The PDK used here is ASAP7 with modified .lib files: the timing, capacitance and power values were changed, while the .lef, .gds and wire RC files are unchanged. All results below are for the modified .lib, and differ from what the original PDK gives.

### config.mk
export PLATFORM = asap7
export DESIGN_NAME = instr_fetch
export DESIGN_NICKNAME = d
export VERILOG_FILES = /design/src/rtl/instr_fetch.sv
export SDC_FILE = /design/constraint.sdc
export NUM_CORES = 1
export LEC_CHECK = 0
export BUFFER_PORTS_ARGS = -buffer_cell BUFx2_ASAP7_75t_R
export CAP_MARGIN = 15
export CORE_MARGIN = 1.2
export CORE_UTILIZATION = 48
export CORNER = WC
export CTS_CLUSTER_DIAMETER = 8
export CTS_CLUSTER_SIZE = 24
export DETAILED_ROUTE_END_ITERATION = 8
export HOLD_SLACK_MARGIN = 6.0
export PLACE_DENSITY_LB_ADDON = 0.3
export SYNTH_ARGS = -nofsm -noshare
export SYNTH_HDL_FRONTEND = slang
export SYNTH_SLANG_ARGS = --single-unit
export WC_NLDM_LIB_FILES = /design/modified/asap7sc7p5t_AO_RVT_SS_nldm_211120.lib /design/modified/asap7sc7p5t_INVBUF_RVT_SS_nldm_220122.lib /design/modified/asap7sc7p5t_OA_RVT_SS_nldm_211120.lib /design/modified/asap7sc7p5t_SIMPLE_RVT_SS_nldm_211120.lib /design/modified/asap7sc7p5t_SEQ_RVT_SS_nldm_220123.lib
### constraint.sdc
# times in ps, capacitances in fF
create_clock -name clk -period 1015 [get_ports clk]
set_input_delay 152.25 -clock clk [delete_from_list [all_inputs] [get_ports clk]]
set_output_delay 152.25 -clock clk [all_outputs]
set_load 1 [all_outputs]
### src/rtl/instr_fetch.sv
// Fetch stage: owns the fetch PC, drives prefetch FIFO shift/clear and
// registers accepted instructions (16- or 32-bit) toward decode.
module instr_fetch #(
  parameter int               XLEN     = 32,
  parameter logic [XLEN-1:0]  RESET_PC = 32'h8000_0000
) (
  input  logic             clk,
  input  logic             rst,
  output logic [XLEN-1:0]  pc_ff_o,
  output logic             instr_req_o,
  output logic             clear_o,
  input  logic             pf_stall_i,
  input  logic             pf_ack_i,
  input  logic [31:0]      pf_instr_i,
  input  logic             redirect_i,
  input  logic [XLEN-1:0]  redirect_pc_i,
  input  logic             id_ready_i,
  output logic             if2id_valid_o,
  output logic [31:0]      if2id_instr_o,
  output logic [XLEN-1:0]  if2id_pc_o,
  output logic             if2id_compressed_o
);

  typedef enum logic [0:0] {
    FILL = 1'b0,
    RUN  = 1'b1
  } state_e;

  localparam logic [XLEN-1:0] INC_C    = XLEN'(2);
  localparam logic [XLEN-1:0] INC_W    = XLEN'(4);
  localparam logic [XLEN-1:0] ALIGN_HW = {{(XLEN-1){1'b1}}, 1'b0};

  state_e            state_q, state_d;
  logic [XLEN-1:0]   pc_q, pc_d;
  logic              valid_q, valid_d;
  logic [31:0]       instr_q, instr_d;
  logic [XLEN-1:0]   out_pc_q, out_pc_d;
  logic              comp_q, comp_d;
  logic              take_s;
  logic              is_comp_s;
  logic              req_s;

  // Next-state, output-register and FIFO-request logic
  always_comb begin
    state_d   = state_q;
    pc_d      = pc_q;
    valid_d   = valid_q;
    instr_d   = instr_q;
    out_pc_d  = out_pc_q;
    comp_d    = comp_q;
    req_s     = 1'b0;
    is_comp_s = (pf_instr_i[1:0] != 2'b11);
    take_s    = (state_q == RUN) & pf_ack_i & ~pf_stall_i & (~valid_q | id_ready_i);

    if (redirect_i) begin
      // Redirect wins over everything; a coincident word is dropped.
      pc_d    = redirect_pc_i & ALIGN_HW;
      valid_d = 1'b0;
      state_d = FILL;
    end else begin
      case (state_q)
        FILL: begin
          req_s = pf_stall_i;
          if (!pf_stall_i) begin
            state_d = RUN;
          end else begin
            state_d = FILL;
          end
        end
        RUN: begin
          req_s = take_s;
          if (pf_stall_i) begin
            state_d = FILL;
          end else begin
            state_d = RUN;
          end
        end
        default: begin
          state_d = FILL;
        end
      endcase

      if (take_s) begin
        comp_d   = is_comp_s;
        instr_d  = is_comp_s ? {16'h0000, pf_instr_i[15:0]} : pf_instr_i;
        out_pc_d = pc_q;
        valid_d  = 1'b1;
        pc_d     = pc_q + (is_comp_s ? INC_C : INC_W);
      end else if (id_ready_i) begin
        valid_d = 1'b0;
      end else begin
        valid_d = valid_q;
      end
    end
  end

  // State, PC and decode output register
  always_ff @(posedge clk or posedge rst) begin
    if (rst) begin
      state_q  <= FILL;
      pc_q     <= RESET_PC;
      valid_q  <= 1'b0;
      instr_q  <= 32'h0000_0000;
      out_pc_q <= '0;
      comp_q   <= 1'b0;
    end else begin
      state_q  <= state_d;
      pc_q     <= pc_d;
      valid_q  <= valid_d;
      instr_q  <= instr_d;
      out_pc_q <= out_pc_d;
      comp_q   <= comp_d;
    end
  end

  assign pc_ff_o            = pc_q;
  assign instr_req_o        = req_s & ~rst;
  assign clear_o            = rst | redirect_i;
  assign if2id_valid_o      = valid_q;
  assign if2id_instr_o      = instr_q;
  assign if2id_pc_o         = out_pc_q;
  assign if2id_compressed_o = comp_q;

endmodule

### asap7_excerpts/config.mk
# Excerpt of asap7/config.mk
# The design's config.mk overrides what is set with ?=.
export DONT_USE_CELLS          = *x1p*_ASAP7* *xp*_ASAP7*
export DONT_USE_CELLS          += SDF* ICG*
export MIN_ROUTING_LAYER       ?= M2
export MIN_CLK_ROUTING_LAYER   ?= M4
export MAX_ROUTING_LAYER       ?= M7
### asap7_excerpts/tech.lef
# Excerpt of asap7/lef/asap7_tech_1x_201209.lef
LAYER M2
  TYPE ROUTING ;
  DIRECTION HORIZONTAL ;
  WIDTH 0.018 ;
  PITCH 0.045 0.036 ;
END M2
LAYER M3
  TYPE ROUTING ;
  DIRECTION VERTICAL ;
  PITCH 0.036 ;
  WIDTH 0.018 ;
END M3
LAYER M4
  TYPE ROUTING ;
  DIRECTION HORIZONTAL ;
  PITCH 0.048 ;
  WIDTH 0.024 ;
END M4
LAYER M5
  TYPE ROUTING ;
  DIRECTION VERTICAL ;
  PITCH 0.048 ;
  WIDTH 0.024 ;
END M5
LAYER M6
  TYPE ROUTING ;
  DIRECTION HORIZONTAL ;
  PITCH 0.064 ;
  WIDTH 0.032 ;
END M6
LAYER M7
  TYPE ROUTING ;
  DIRECTION VERTICAL ;
  PITCH 0.064 ;
  WIDTH 0.032 ;
  TYPE ROUTING ;
  DIRECTION VERTICAL ;
END M7
# Excerpt of asap7/lef/asap7sc7p5t_28_R_1x_220121a.lef
SITE asap7sc7p5t
  CLASS CORE ;
  SIZE 0.054 BY 0.270 ;
END asap7sc7p5t
### asap7_excerpts/setRC.tcl
# Excerpt of asap7/setRC.tcl
# kohm/um and fF/um, for estimates until the routed wires are extracted.
set_layer_rc -layer M2 -resistance 4.62311E-02 -capacitance 1.84542E-01
set_layer_rc -layer M3 -resistance 3.63251E-02 -capacitance 1.53955E-01
set_layer_rc -layer M4 -resistance 2.03083E-02 -capacitance 1.89434E-01
set_layer_rc -layer M5 -resistance 1.93005E-02 -capacitance 1.71593E-01
set_layer_rc -layer M6 -resistance 1.18619E-02 -capacitance 1.76146E-01
set_layer_rc -layer M7 -resistance 1.25311E-02 -capacitance 1.47030E-01
set_wire_rc -signal -resistance 3.23151E-02 -capacitance 1.73323E-01
set_wire_rc -clock -resistance 5.13971E-02 -capacitance 1.44549E-01
### asap7_excerpts/modified/cells.lib
/* modified .lib: these are not the original PDK's values */
/* Excerpt of the modified library that the flow read. Cells: for some kinds of gate, the type with
   the most total area after synthesis (run 1). Some cells of the worst setup path after layout (run
   1) are included. Delay tables are given for some arcs of that path, cut to the rows and columns
   near its slews and loads. Where several tables fit an arc's edges, the slowest sets its delay;
   tables that set no delay on this path are left out. The other tables are samples, cut to their
   first index points. Units and nominal conditions, the same in each file, are given once. Other
   cells, attributes and tables are omitted. */
/* /design/modified/asap7sc7p5t_AO_RVT_SS_nldm_211120.lib (modified) */
library (asap7sc7p5t_AO_RVT_SS_nldm_211120) {
  delay_model : table_lookup;
  capacitive_load_unit (1,ff);
  leakage_power_unit : "1pW";
  time_unit : "1ps";
  voltage_unit : "1V";
  input_threshold_pct_fall : 50;
  input_threshold_pct_rise : 50;
  nom_voltage : 0.63;
  output_threshold_pct_fall : 50;
  output_threshold_pct_rise : 50;
  slew_lower_threshold_pct_fall : 10;
  slew_lower_threshold_pct_rise : 10;
  slew_upper_threshold_pct_fall : 90;
  slew_upper_threshold_pct_rise : 90;
  lu_table_template (delay_template_7x7_x1) {
    variable_1 : input_net_transition;
    variable_2 : total_output_net_capacitance;
  }
  power_lut_template (power_template_7x7_x1) {
    variable_1 : input_transition_time;
    variable_2 : total_output_net_capacitance;
  }
  cell (AO21x1_ASAP7_75t_R) {
    area : 0.08748;
    leakage_power () {
      value : 1244.54;
    }
    pin (Y) {
      direction : output;
      function : "(A1 * A2) + (B)";
      timing () {
        related_pin : "B";
        timing_sense : positive_unate;
        timing_type : combinational;
        when : "(!A1 * A2)";
        cell_rise (delay_template_7x7_x1) {
          index_1 ("160, 320");
          index_2 ("0.72, 1.44");
          values ( \
            "50.9881, 56.4072", \
            "65.9375, 71.9741" \
          );
        }
      }
      internal_power () {
        related_pin : "B";
        when : "(!A1 * !A2)";
        rise_power (power_template_7x7_x1) {
          index_1 ("5, 10");
          index_2 ("0.72, 1.44, 2.88");
          values ( \
            "0.0437607, 0.0451963, 0.0462934", \
            "0.0424931, 0.0439842, 0.045185" \
          );
        }
      }
    }
    pin (A1) {
      direction : input;
      capacitance : 0.4682;
    }
    pin (A2) {
      direction : input;
      capacitance : 0.480709;
    }
    pin (B) {
      direction : input;
      capacitance : 0.481518;
    }
  }
}
/* /design/modified/asap7sc7p5t_INVBUF_RVT_SS_nldm_220122.lib (modified) */
library (asap7sc7p5t_INVBUF_RVT_SS_nldm_211120) {
  lu_table_template (delay_template_7x7_x1) {
    variable_1 : input_net_transition;
    variable_2 : total_output_net_capacitance;
  }
  cell (BUFx2_ASAP7_75t_R) {
    area : 0.0729;
    leakage_power () {
      value : 1923.62;
    }
    pin (Y) {
      direction : output;
      function : "A";
      timing () {
        related_pin : "A";
        timing_sense : positive_unate;
        timing_type : combinational;
        cell_rise (delay_template_7x7_x1) {
          index_1 ("10, 20, 40");
          index_2 ("1.44, 2.88, 5.76");
          values ( \
            "35.5107, 42.6946, 55.6022", \
            "40.361, 47.48, 60.5339", \
            "49.5477, 56.6945, 69.7604" \
          );
        }
      }
    }
    pin (A) {
      direction : input;
      capacitance : 0.562215;
    }
  }
  cell (INVx1_ASAP7_75t_R) {
    area : 0.04374;
    leakage_power () {
      value : 671.8;
    }
    pin (Y) {
      direction : output;
      function : "!A";
      timing () {
        related_pin : "A";
        timing_sense : negative_unate;
        timing_type : combinational;
        cell_rise (delay_template_7x7_x1) {
          index_1 ("5, 10");
          index_2 ("0.72, 1.44, 2.88");
          values ( \
            "13.513, 19.8877, 32.475", \
            "15.9195, 22.3381, 34.9399" \
          );
        }
      }
    }
    pin (A) {
      direction : input;
      capacitance : 0.613492;
    }
  }
}
/* /design/modified/asap7sc7p5t_OA_RVT_SS_nldm_211120.lib (modified) */
library (asap7sc7p5t_OA_RVT_SS_nldm_211120) {
  lu_table_template (delay_template_7x7_x1) {
    variable_1 : input_net_transition;
    variable_2 : total_output_net_capacitance;
  }
  power_lut_template (power_template_7x7_x1) {
    variable_1 : input_transition_time;
    variable_2 : total_output_net_capacitance;
  }
  cell (OA21x2_ASAP7_75t_R) {
    area : 0.10206;
    leakage_power () {
      value : 1497.41;
    }
    pin (Y) {
      direction : output;
      function : "(A1 * B) + (A2 * B)";
      timing () {
        related_pin : "A1";
        timing_sense : positive_unate;
        timing_type : combinational;
        cell_rise (delay_template_7x7_x1) {
          index_1 ("5, 10");
          index_2 ("1.44, 2.88");
          values ( \
            "38.0486, 45.3594", \
            "39.9778, 47.2986" \
          );
        }
      }
      internal_power () {
        related_pin : "B";
        when : "(!A1 * A2)";
        rise_power (power_template_7x7_x1) {
          index_1 ("5, 10, 20");
          index_2 ("1.44, 2.88, 5.76");
          values ( \
            "0.0702035, 0.0732875, 0.0761609", \
            "0.0692213, 0.0721966, 0.0751194", \
            "0.0675623, 0.0702566, 0.0731753" \
          );
        }
      }
    }
    pin (A1) {
      direction : input;
      capacitance : 0.615606;
    }
    pin (A2) {
      direction : input;
      capacitance : 0.651509;
    }
    pin (B) {
      direction : input;
      capacitance : 0.63793;
    }
  }
}
/* /design/modified/asap7sc7p5t_SIMPLE_RVT_SS_nldm_211120.lib (modified) */
library (asap7sc7p5t_SIMPLE_RVT_SS_nldm_211120) {
  lu_table_template (delay_template_7x7_x1) {
    variable_1 : input_net_transition;
    variable_2 : total_output_net_capacitance;
  }
  cell (AND2x2_ASAP7_75t_R) {
    area : 0.08748;
    leakage_power () {
      value : 1648.68;
    }
    pin (Y) {
      direction : output;
      function : "(A * B)";
    }
    pin (A) {
      direction : input;
      capacitance : 0.438546;
    }
    pin (B) {
      direction : input;
      capacitance : 0.48058;
    }
  }
  cell (AND3x1_ASAP7_75t_R) {
    area : 0.08748;
    pin (Y) {
      direction : output;
      function : "(A * B * C)";
      timing () {
        related_pin : "C";
        timing_sense : positive_unate;
        timing_type : combinational;
        cell_rise (delay_template_7x7_x1) {
          index_1 ("10, 20, 40");
          index_2 ("0.72, 1.44");
          values ( \
            "60.5, 70.5845", \
            "64.0539, 74.0917", \
            "70.5098, 80.5867" \
          );
        }
      }
    }
    pin (A) {
      direction : input;
      capacitance : 0.537695;
    }
    pin (B) {
      direction : input;
      capacitance : 0.50091;
    }
    pin (C) {
      direction : input;
      capacitance : 0.500136;
    }
  }
  cell (NAND2x1_ASAP7_75t_R) {
    area : 0.08748;
    leakage_power () {
      value : 571.144;
    }
    pin (Y) {
      direction : output;
      function : "(!A) + (!B)";
      timing () {
        related_pin : "A";
        timing_sense : negative_unate;
        timing_type : combinational;
        cell_rise (delay_template_7x7_x1) {
          index_1 ("5, 10");
          index_2 ("0.72, 1.44");
          values ( \
            "15.851, 20.8772", \
            "17.5921, 22.6614" \
          );
        }
      }
    }
    pin (A) {
      direction : input;
      capacitance : 0.804662;
    }
    pin (B) {
      direction : input;
      capacitance : 0.804266;
    }
  }
  cell (NOR2x1_ASAP7_75t_R) {
    area : 0.08748;
    leakage_power () {
      value : 1298.43;
    }
    pin (Y) {
      direction : output;
      function : "(!A * !B)";
      timing () {
        related_pin : "A";
        timing_sense : negative_unate;
        timing_type : combinational;
        cell_rise (delay_template_7x7_x1) {
          index_1 ("5, 10, 20");
          index_2 ("0.72, 1.44");
          values ( \
            "22.0326, 29.3798", \
            "24.6113, 32.013", \
            "29.0755, 36.5324" \
          );
        }
      }
    }
    pin (A) {
      direction : input;
      capacitance : 1.18466;
    }
    pin (B) {
      direction : input;
      capacitance : 1.20412;
    }
  }
  cell (OR2x2_ASAP7_75t_R) {
    area : 0.08748;
    pin (Y) {
      direction : output;
      function : "(A) + (B)";
      timing () {
        related_pin : "A";
        timing_sense : positive_unate;
        timing_type : combinational;
        cell_rise (delay_template_7x7_x1) {
          index_1 ("40, 80, 160");
          index_2 ("1.44, 2.88");
          values ( \
            "50.2332, 57.0666", \
            "64.6765, 71.6643", \
            "85.0982, 92.5578" \
          );
        }
      }
    }
    pin (A) {
      direction : input;
      capacitance : 0.435191;
    }
    pin (B) {
      direction : input;
      capacitance : 0.447875;
    }
  }
  cell (OR3x1_ASAP7_75t_R) {
    area : 0.08748;
    leakage_power () {
      value : 937.357;
    }
    pin (Y) {
      direction : output;
      function : "(A) + (B) + (C)";
    }
    pin (A) {
      direction : input;
      capacitance : 0.505245;
    }
    pin (B) {
      direction : input;
      capacitance : 0.470031;
    }
    pin (C) {
      direction : input;
      capacitance : 0.47051;
    }
  }
  cell (TIEHIx1_ASAP7_75t_R) {
    area : 0.04374;
    leakage_power () {
      value : 0.654542;
    }
    pin (H) {
      direction : output;
      function : "1";
    }
  }
  cell (XNOR2x1_ASAP7_75t_R) {
    area : 0.17496;
    leakage_power () {
      value : 1761.52;
    }
    pin (Y) {
      direction : output;
      function : "(A * B) + (!A * !B)";
      timing () {
        related_pin : "A";
        timing_sense : positive_unate;
        timing_type : combinational;
        when : "B";
        cell_rise (delay_template_7x7_x1) {
          index_1 ("5, 10, 20");
          index_2 ("0.72, 1.44, 2.88");
          values ( \
            "35.0967, 39.3256, 46.257", \
            "36.8808, 41.0115, 48.1967", \
            "41.1498, 45.1282, 52.145" \
          );
        }
      }
    }
    pin (A) {
      direction : input;
      capacitance : 1.23986;
    }
    pin (B) {
      direction : input;
      capacitance : 1.24771;
    }
  }
}
/* /design/modified/asap7sc7p5t_SEQ_RVT_SS_nldm_220123.lib (modified) */
library (asap7sc7p5t_SEQ_RVT_SS_nldm_220123) {
  lu_table_template (delay_template_7x7) {
    variable_1 : input_net_transition;
    variable_2 : total_output_net_capacitance;
  }
  power_lut_template (passive_power_template_7x1) {
    variable_1 : input_transition_time;
  }
  cell (DFFASRHQNx1_ASAP7_75t_R) {
    area : 0.37908;
    leakage_power () {
      value : 2242.46;
    }
    pin (QN) {
      direction : output;
      function : "IQN";
      timing () {
        related_pin : "CLK";
        timing_sense : non_unate;
        timing_type : rising_edge;
        cell_rise (delay_template_7x7) {
          index_1 ("20, 40, 80");
          index_2 ("1.44, 2.88");
          values ( \
            "149.729, 172.376", \
            "161.358, 184", \
            "179.669, 202.316" \
          );
        }
      }
    }
    pin (CLK) {
      direction : input;
      capacitance : 0.381904;
      internal_power () {
        when : "(!D * !RESETN * !SETN * !QN)";
        rise_power (passive_power_template_7x1) {
          index_1 ("5, 10, 20");
          values ( \
            "0.165569, 0.164343, 0.162401" \
          );
        }
      }
    }
    pin (D) {
      direction : input;
      capacitance : 0.464474;
    }
    pin (RESETN) {
      direction : input;
      capacitance : 0.619542;
    }
    pin (SETN) {
      direction : input;
      capacitance : 0.903241;
    }
    ff (IQN,IQNN) {
      clear : "!SETN";
      clocked_on : "CLK";
      next_state : "!D";
      preset : "!RESETN";
    }
  }
}
Results with the modified .lib:
Yosys cells after proc, flatten, opt, wreduce, memory -nomap -nowiden
Cells that the tools add are included.

Flip-flop bits (word level): 99. Bits of input ports: 70. Output and inout port bits: 100.

Add/sub/neg operators: 1. Eq/ne operators: 1. Mux-type cells: 11. Bitwise logic cells: 11. Reduce and logical (&&, ||, !) cells: 3.

Operators with widths (number): two-way mux 32 bit (3); adder 32 x 3 -> 32 bit (1); two-way mux 1 bit (6); NOT 1 bit (5); AND 1 bit (4); two-way mux 3 bit (1); nonzero test 3 bit (1); != test 2 bit, second input constant (1); OR 1 bit (2); case mux 1 bit (2 select lines) (1); AND reduction 2 bit (1); nonzero test 2 bit (1).

Depth between registers and ports, before layout
Gate-level depths: netlist (run 1).

Depth in word-level cells: 6. Mapped depth: 7. Gate-level depth less buffers: 5.

Worst setup path after synthesis (run 1)
No wires, ideal clock.

Path type: input to output. From: in rst. To: out instr_req_o. Arrival: 977.6 ps. Required time: 862.8 ps. Setup slack: -114.8 ps. Stages on the path: 2. Path buffers: 0. Cell sequence: INVx1 -> AND3x1.

Cells in the longest elaborated chain, start to end: 2.

Ends and longest elaborated chain: start, declared (RTL line 8) `input logic rst,`; NOT 1 bit (RTL line 117) `assign instr_req_o = req_s & ~rst;`; AND 1 bit (RTL line 117); end, declared (RTL line 10) `output logic instr_req_o,`.

No other way between the ends.

Final worst setup path (run 1)
From: reg valid_q, in the netlist if2id_valid_o. To: out instr_req_o.

Cells in the longest elaborated chain, start to end: 6.

Ends and longest elaborated chain: start, declared (RTL line 35) `logic valid_q, valid_d;`; start signal, assigned (RTL line 109) `valid_q <= valid_d;`; NOT 1 bit (RTL line 53) `take_s = (state_q == RUN) & pf_ack_i & ~pf_stall_i & (~valid_q | id_ready_i);`; OR 1 bit (RTL line 53); AND 1 bit (RTL line 53); case mux 1 bit (2 select lines) (RTL line 61) `case (state_q)`; two-way mux 1 bit (RTL line 55) `if (redirect_i) begin`; AND 1 bit (RTL line 117).

No other way between the ends.

Use of the excerpt's cells after synthesis (run 1)
Instances and area: DFFASRHQNx1 (number 97, area 36.771 um^2); AO21x1 (number 69, area 6.036 um^2); OA21x2 (number 48, area 4.899 um^2); INVx1 (number 101, area 4.418 um^2); AND2x2 (number 29, area 2.537 um^2); BUFx2 (number 29, area 2.114 um^2); OR3x1 (number 20, area 1.750 um^2); XNOR2x1 (number 10, area 1.750 um^2); AND3x1 (number 6, area 0.525 um^2); OR2x2 (number 6, area 0.525 um^2); NOR2x1 (number 5, area 0.437 um^2); NAND2x1 (number 2, area 0.175 um^2); TIEHIx1 (number 1, area 0.044 um^2); types not in the excerpt (15) (number 83, area 10.687 um^2); all cells (number 506, area 72.667 um^2).

Cell delays on the worst setup path of the routed design (run 1)
Extracted parasitics: loads include the wires, and delays are computed at the effective capacitance, not at the whole load.

Path type: register to output. Clock arrival at the launching flip-flop: 137.0 ps.

Arc by arc: DFFASRHQNx1 (pins CLK->QN, edges rise->rise, input wire delay 0.0 ps, input transition 54.9 ps, fanout 3, load 2.50 fF, arc delay 184.7 ps); OR2x2 (pins A->Y, edges rise->rise, input wire delay 0.2 ps, input transition 96.2 ps, fanout 1, load 0.62 fF, arc delay 64.8 ps); AND4x1 (pins D->Y, edges rise->rise, input wire delay 0.1 ps, input transition 19.4 ps, fanout 10, load 8.83 fF, arc delay 175.6 ps); AO21x1 (pins B->Y, edges rise->rise, input wire delay 0.4 ps, input transition 239.8 ps, fanout 1, load 0.55 fF, arc delay 57.1 ps); AND3x1 (pins C->Y, edges rise->rise, input wire delay 0.0 ps, input transition 20.2 ps, fanout 1, load 0.58 fF, arc delay 62.2 ps); BUFx2 (pins A->Y, edges rise->rise, input wire delay 0.0 ps, input transition 38.8 ps, fanout 1, load 1.75 fF, arc delay 50.4 ps).

Arrival: 732.7 ps. Required time: 862.8 ps. Setup slack: 130.0 ps.

Results with the modified .lib:
==> reports/results.txt, run 1 <==
Max Cap Viol: 0
Initial Util: 0.4879
critical path buffer and inverter count: 1
Longest Clk Path Bufs: 2
Die Span X: 14.70 um
synth top area cells: DFFASRHQNx1 (51%), AO21x1 (8.3%), OA21x2 (6.7%), INVx1 (6.1%), AND2x2 (3.5%)
Root Buffer Master: BUFx4
most frequent cell after synthesis: INVx1
gpl congestion: 0.5478
IO Pins: 170
max-slew violations: 0
FP Rows: 45
Slowest-stage cell, CP: DFFASRHQNx1
proportion of layout cells with a drive suffix above 1: 0.3892
sequential area share after synthesis: 0.5060
fin util: 0.6124
grt ovf: 0
Rel. slew slack: 0.2505
CP Capture Type: output pin
Total Routing Usage GR: 0.09461
number of cells produced by synthesis: 506
Die Span Y: 14.70 um
Distinct cells, synth: 28
Worst path max stage delay: 185 ps
Hold Path Class: input pin to flip-flop
ant diodes: 0
Clock Latency Late Sink: 138 ps
top cell family by delay on the critical path: simple AND/OR/NAND/NOR gates
final WL: 1636 um
Clock Sinks: 97
worst-margin pin slew: 239.8 ps
Total Power: 173.0 uW
TritonCTS buffer count: 9
Peak VDD IR: 0.0005592 V
Primary FF master, synth: DFFASRHQNx1
outcome: finished, final reports clean
Synth async-reset ratio: 1.000
PD cells: 1896 nW/um^2
f_max: 1130 MHz
DR pass1 iterations: 4
DRC: 0
Synth top area share: 0.5060
Tcrit/Tclk final: 0.8719
largest area contributor in the netlist: DFFASRHQNx1
DPL Wire Length: 1211 um
die area: 216.2 um^2
total setup buffers inserted after CTS: 0
setup TNS: 0 ps
type of origin of the critical path: flip-flop
Worst Skew: 8.992 ps
final net count: 823
critical path, cell by cell: OR2x2 > AND4x1 > AO21x1 > AND3x1 > BUFx2
TritonCTS clock tree: built
core area: 148.9 um^2
Syn Area/Cell: 0.1436 um^2
Clock transition at path regs: 55 ps
largest net degree at the start of global routing: 64
fin crit period: 885.0 ps
first-pass GRT wire length: 2610 um
post-CTS sizing: 0
endpoints failing hold: 0
ANT nets after route: 0
vias: 5519
Syn-to-layout area delta: 25.52%
Vias/cell: 6.508
RSZ-0062 raised after global routing: false
#FFs+latches synth: 97
Port Buffers: 166
Yosys warnings: 1
WP data arrival: 733 ps
wire length per cell: 1.929 um
hold buffer count at cts: 0
Netlist Area Pre-Place: 72.67 um^2
Pleak: 0.6030 uW
drt first-iter violations: 142
vias in the first global route: 5343
crit-path max FO: 10
Crit path required time: 863 ps
Final setup viols: 0
top cells by count, synth: INVx1 (101), DFFASRHQNx1 (97), AO21x1 (69), OA21x2 (48)
H-tree depth: 3
Crit Path Class: flip-flop to output pin
sequential cells by signal, indices dropped and copies added, names as in the netlist:
signal / cells
if2id_pc_o: 31
if2id_valid_o: 1
state_q: 1
if2id_instr_o: 32
if2id_compressed_o: 1
pc_ff_o: 31
power breakdown:
part           internal, uW  switching [uW]  total [uW]  leakage, uW
sequential             72.6            6.71        79.5        0.129
combinational          22.9            33.0        56.4        0.450
clock                  8.86            28.3        37.1       0.0233
total                   104            68.0         173        0.603
layer usage:
metal	up-vias	GRT usage	wire, um	part of all wire
M1	2028	-	-	-
M2	2963	0.2107	571	0.35
M3	422	0.1773	735	0.45
M4	106	0.03448	215	0.13
M5	0	0.04570	113	0.069
M6	0	0	0	0
M7	-	0	0	0
cell families (layout without fill, tap and decap cells):
logic type / Yosys count / after routing / share of synthesized area
compound gates: 155 / 155 / 0.2257
xor+xnor: 20 / 20 / 0.04615
buf+inv: 137 / 292 / 0.09831
flops: 97 / 97 / 0.5060
other cells: 2 / 99 / 0.001204
simple gates: 95 / 95 / 0.1226
layout by cell type, fill, tap and decap left out, types with 5 or more instances in the layout:
| cell type | n |
|---|---|
| AND3x1 | 6 |
| OA21x2 | 48 |
| NOR2x1 | 5 |
| OR4x1 | 16 |
| OAI21x1 | 8 |
| AND2x2 | 29 |
| TIEHIx1 | 97 |
| INVx1 | 99 |
| BUFx2 | 173 |
| XNOR2x1 | 10 |
| AO21x1 | 69 |
| OR2x2 | 6 |
| OR3x1 | 20 |
| DFFASRHQNx1 | 97 |
| AO22x1 | 17 |
| OR5x1 | 8 |
| XNOR2x2 | 10 |
| AO31x2 | 5 |
| BUFx4 | 9 |
final timing paths:
kind / cells after the start / to / start / slack, ps
min in group asynchronous: 2 / if2id_pc_o[31] / rst / 23
worst max register to register: 5 / pc_ff_o[27] / pc_ff_o[7] / 262
worst max-delay path: 5 / instr_req_o / if2id_valid_o / 130
worst min register to register: 1 / if2id_compressed_o / if2id_compressed_o / 136
max in group asynchronous: 3 / pc_ff_o[31] / rst / 677
worst min-delay path: 2 / if2id_instr_o[20] / pf_instr_i[20] / 21
area by class of cell:
cell class | instances | area [um^2]
Clock buffer | 10 | 1.006
Inverter | 101 | 4.505
Sequential cell | 97 | 36.77
Fill cell | 796 | 57.72
Timing Repair Buffer | 175 | 12.85
Tap cell | 90 | 2.624
Clock inverter | 6 | 0.4666
Tie cell | 99 | 4.330
Multi-Input combinational cell | 270 | 28.66
per-stage QoR:
| step | cell area [um^2] | hold WS, ps | setup WS (ps) | instances |
|---|---|---|---|---|
| after floorplan | 76.92 | 128.5 | 255.3 | 603 |
| after global placement | 89.74 | 135.7 | 263.8 | 832 |
| after detailed placement | 89.74 | 139.2 | 257.5 | 832 |
| after CTS | 91.21 | 14.93 | 116.9 | 848 |
| after global routing | 91.21 | 8.535 | 92.99 | 848 |
| final | 91.21 | 21.45 | 130.0 | 848 |
Note: power is estimated with default switching activity, not from simulation.
==> run 2, diff against run 1 <==
Settings changed: CORE_UTILIZATION 48 to 45, CTS_BUF_LIST set to BUFx2_ASAP7_75t_R BUFx4_ASAP7_75t_R BUFx8_ASAP7_75t_R.
Results with the modified .lib:
==> reports/results.txt, run 2 (same netlist as run 1, synthesis figures left out) <==
outcome: finished, final reports clean
endpoints failing hold: 0
largest net degree at the start of global routing: 80
DPL Wire Length: 1233 um
hold buffer count at cts: 0
Vias/cell: 6.460
commonest non-fill, non-tap cell in the layout: BUFx2
DR pass1 iterations: 4
Tcrit/Tclk final: 0.9541
GRT Max-Usage Layer: M2
worst-margin pin slew: 266.2 ps
core area: 156.9 um^2
Syn-to-layout area delta: 25.38%
fin crit period: 968.4 ps
IO Pins: 170
setup TNS: 0 ps
Hold Slack: 24.03 ps
Longest Clk Path Bufs: 2
grt ovf: 0
PD cells: 1902 nW/um^2
reg2reg setup slack: 245 ps
FF-to-FF path depth: 6
fillcell total: 851
Final setup viols: 0
RSZ-0062 raised after global routing: false
Die Span X: 15.11 um
Hold Crit Start: pf_instr_i[28]
Hold Path Class: input pin to flip-flop
grt M2 use: 0.2018
first-pass GRT wire length: 2660 um
Clock Sinks: 97
vias: 5472
Root Buffer Master: BUFx4
die area: 228.2 um^2
final WL: 1690 um
gpl congestion: 0.5534
CP Capture Type: output pin
ant diodes: 0
Pleak: 0.6002 uW
Worst Hold End: if2id_instr_o[28]
f_max: 1033 MHz
crit-path max FO: 51
Largest register FFs: 32
post-CTS sizing: 0
Peak VDD IR: 0.0007278 V
critical path, cell by cell: INVx1 > AND4x1 > BUFx4 > AO21x1 > AND3x1 > BUFx2
Port Buffers: 166
type of origin of the critical path: flip-flop
reg-to-reg endpoint: pc_ff_o[26]
Total Routing Usage GR: 0.09024
vias in the first global route: 5279
ANT nets after route: 0
max-slew violations: 0
FP Rows: 46
WP data arrival: 816 ps
Initial Util: 0.4630
proportion of layout cells with a drive suffix above 1: 0.3868
hold path depth: 2
Rel. slew slack: 0.1682
drt first-iter violations: 141
H-tree depth: 3
M3 Use GR: 0.1738
Crit path required time: 863 ps
Worst path max stage delay: 194 ps
Clock Latency Late Sink: 135 ps
Crit Path Class: flip-flop to output pin
TritonCTS buffer count: 9
total setup buffers inserted after CTS: 0
Die Span Y: 15.11 um
most frequent cells in the layout: BUFx2 (169), INVx1 (99), DFFASRHQNx1 (97), TIEHIx1 (97), AO21x1 (69)
Clock transition at path regs: 54 ps
Critical R2R Launch: state_q
TritonCTS clock tree: built
wire length per cell: 1.995 um
final net count: 820
DRC: 0
Slowest-stage cell, CP: DFFASRHQNx1
Worst Skew: 9.026 ps
Max Cap Viol: 0
GRT M4 Usage: 0.03193
==> run 2: changes by cell type in the layout (fill, tap and decap cells not counted), moves of 2 or more <==
cell	before	now
BUFx2	173	169
INVx3	1	5
INVx2	3	1
INVx5	3	1
==> run 2: critical path: cells and delay by family, from the launching register on <==
kind / cells / cell delay, ps
buffers and inverters: 3 / 252
DFF: 1 / 194
and+or+nand+nor: 2 / 177
AOI/OAI and AO/OA: 1 / 56
==> run 2: layout make-up <==
class | instances | area, um^2 | area share
well taps | 92 | 2.683 | 0.02944
tie cells | 99 | 4.330 | 0.04753
inverters | 101 | 4.505 | 0.04945
clock buffers | 11 | 1.166 | 0.01280
clock inverters | 5 | 0.3499 | 0.003841
repair buffers | 172 | 12.64 | 0.1387
multi-input cells | 270 | 28.66 | 0.3146
flip-flops and latches | 97 | 36.77 | 0.4036
==> run 2: power breakdown <==
group / switching [uW] / internal, uW
Combinational: 33.2 / 22.9
Sequential: 6.62 / 72.6
Clock: 27.5 / 9.83
Total: 67.3 / 105
==> run 2: how the worst max path moves through the flow <==
stage,startpoint,to,slack (ps),depth (start not counted)
2_1_floorplan,rst,instr_req_o,255,2
3_3_place_gp,pf_stall_i,instr_req_o,197,7
3_5_place_dp,pf_stall_i,instr_req_o,187,7
4_1_cts,if2id_valid_o,instr_req_o,29,6
5_1_grt,state_q,instr_req_o,9,6
6_report,state_q,instr_req_o,47,6
==> run 2: metrics by stage <==
step	setup WS [ps]	instances	utilization	power (uW)	instance area (um^2)
2_1_floorplan	255.3	603	-	117.9	76.92
3_3_place_gp	197.1	831	0.5708	136.9	89.58
3_5_place_dp	186.9	831	0.5708	138.0	89.58
4_1_cts	28.96	847	0.5805	174.6	91.10
5_1_grt	9.369	847	0.5805	182.1	91.11
6_report	46.58	847	0.5805	173.3	91.11
==> run 2: metal layers <==
metal,wire length [um],part of all wire
M4,194,0.11
M3,786,0.47
M5,97,0.057
M2,610,0.36
M6,0,0
M7,0,0
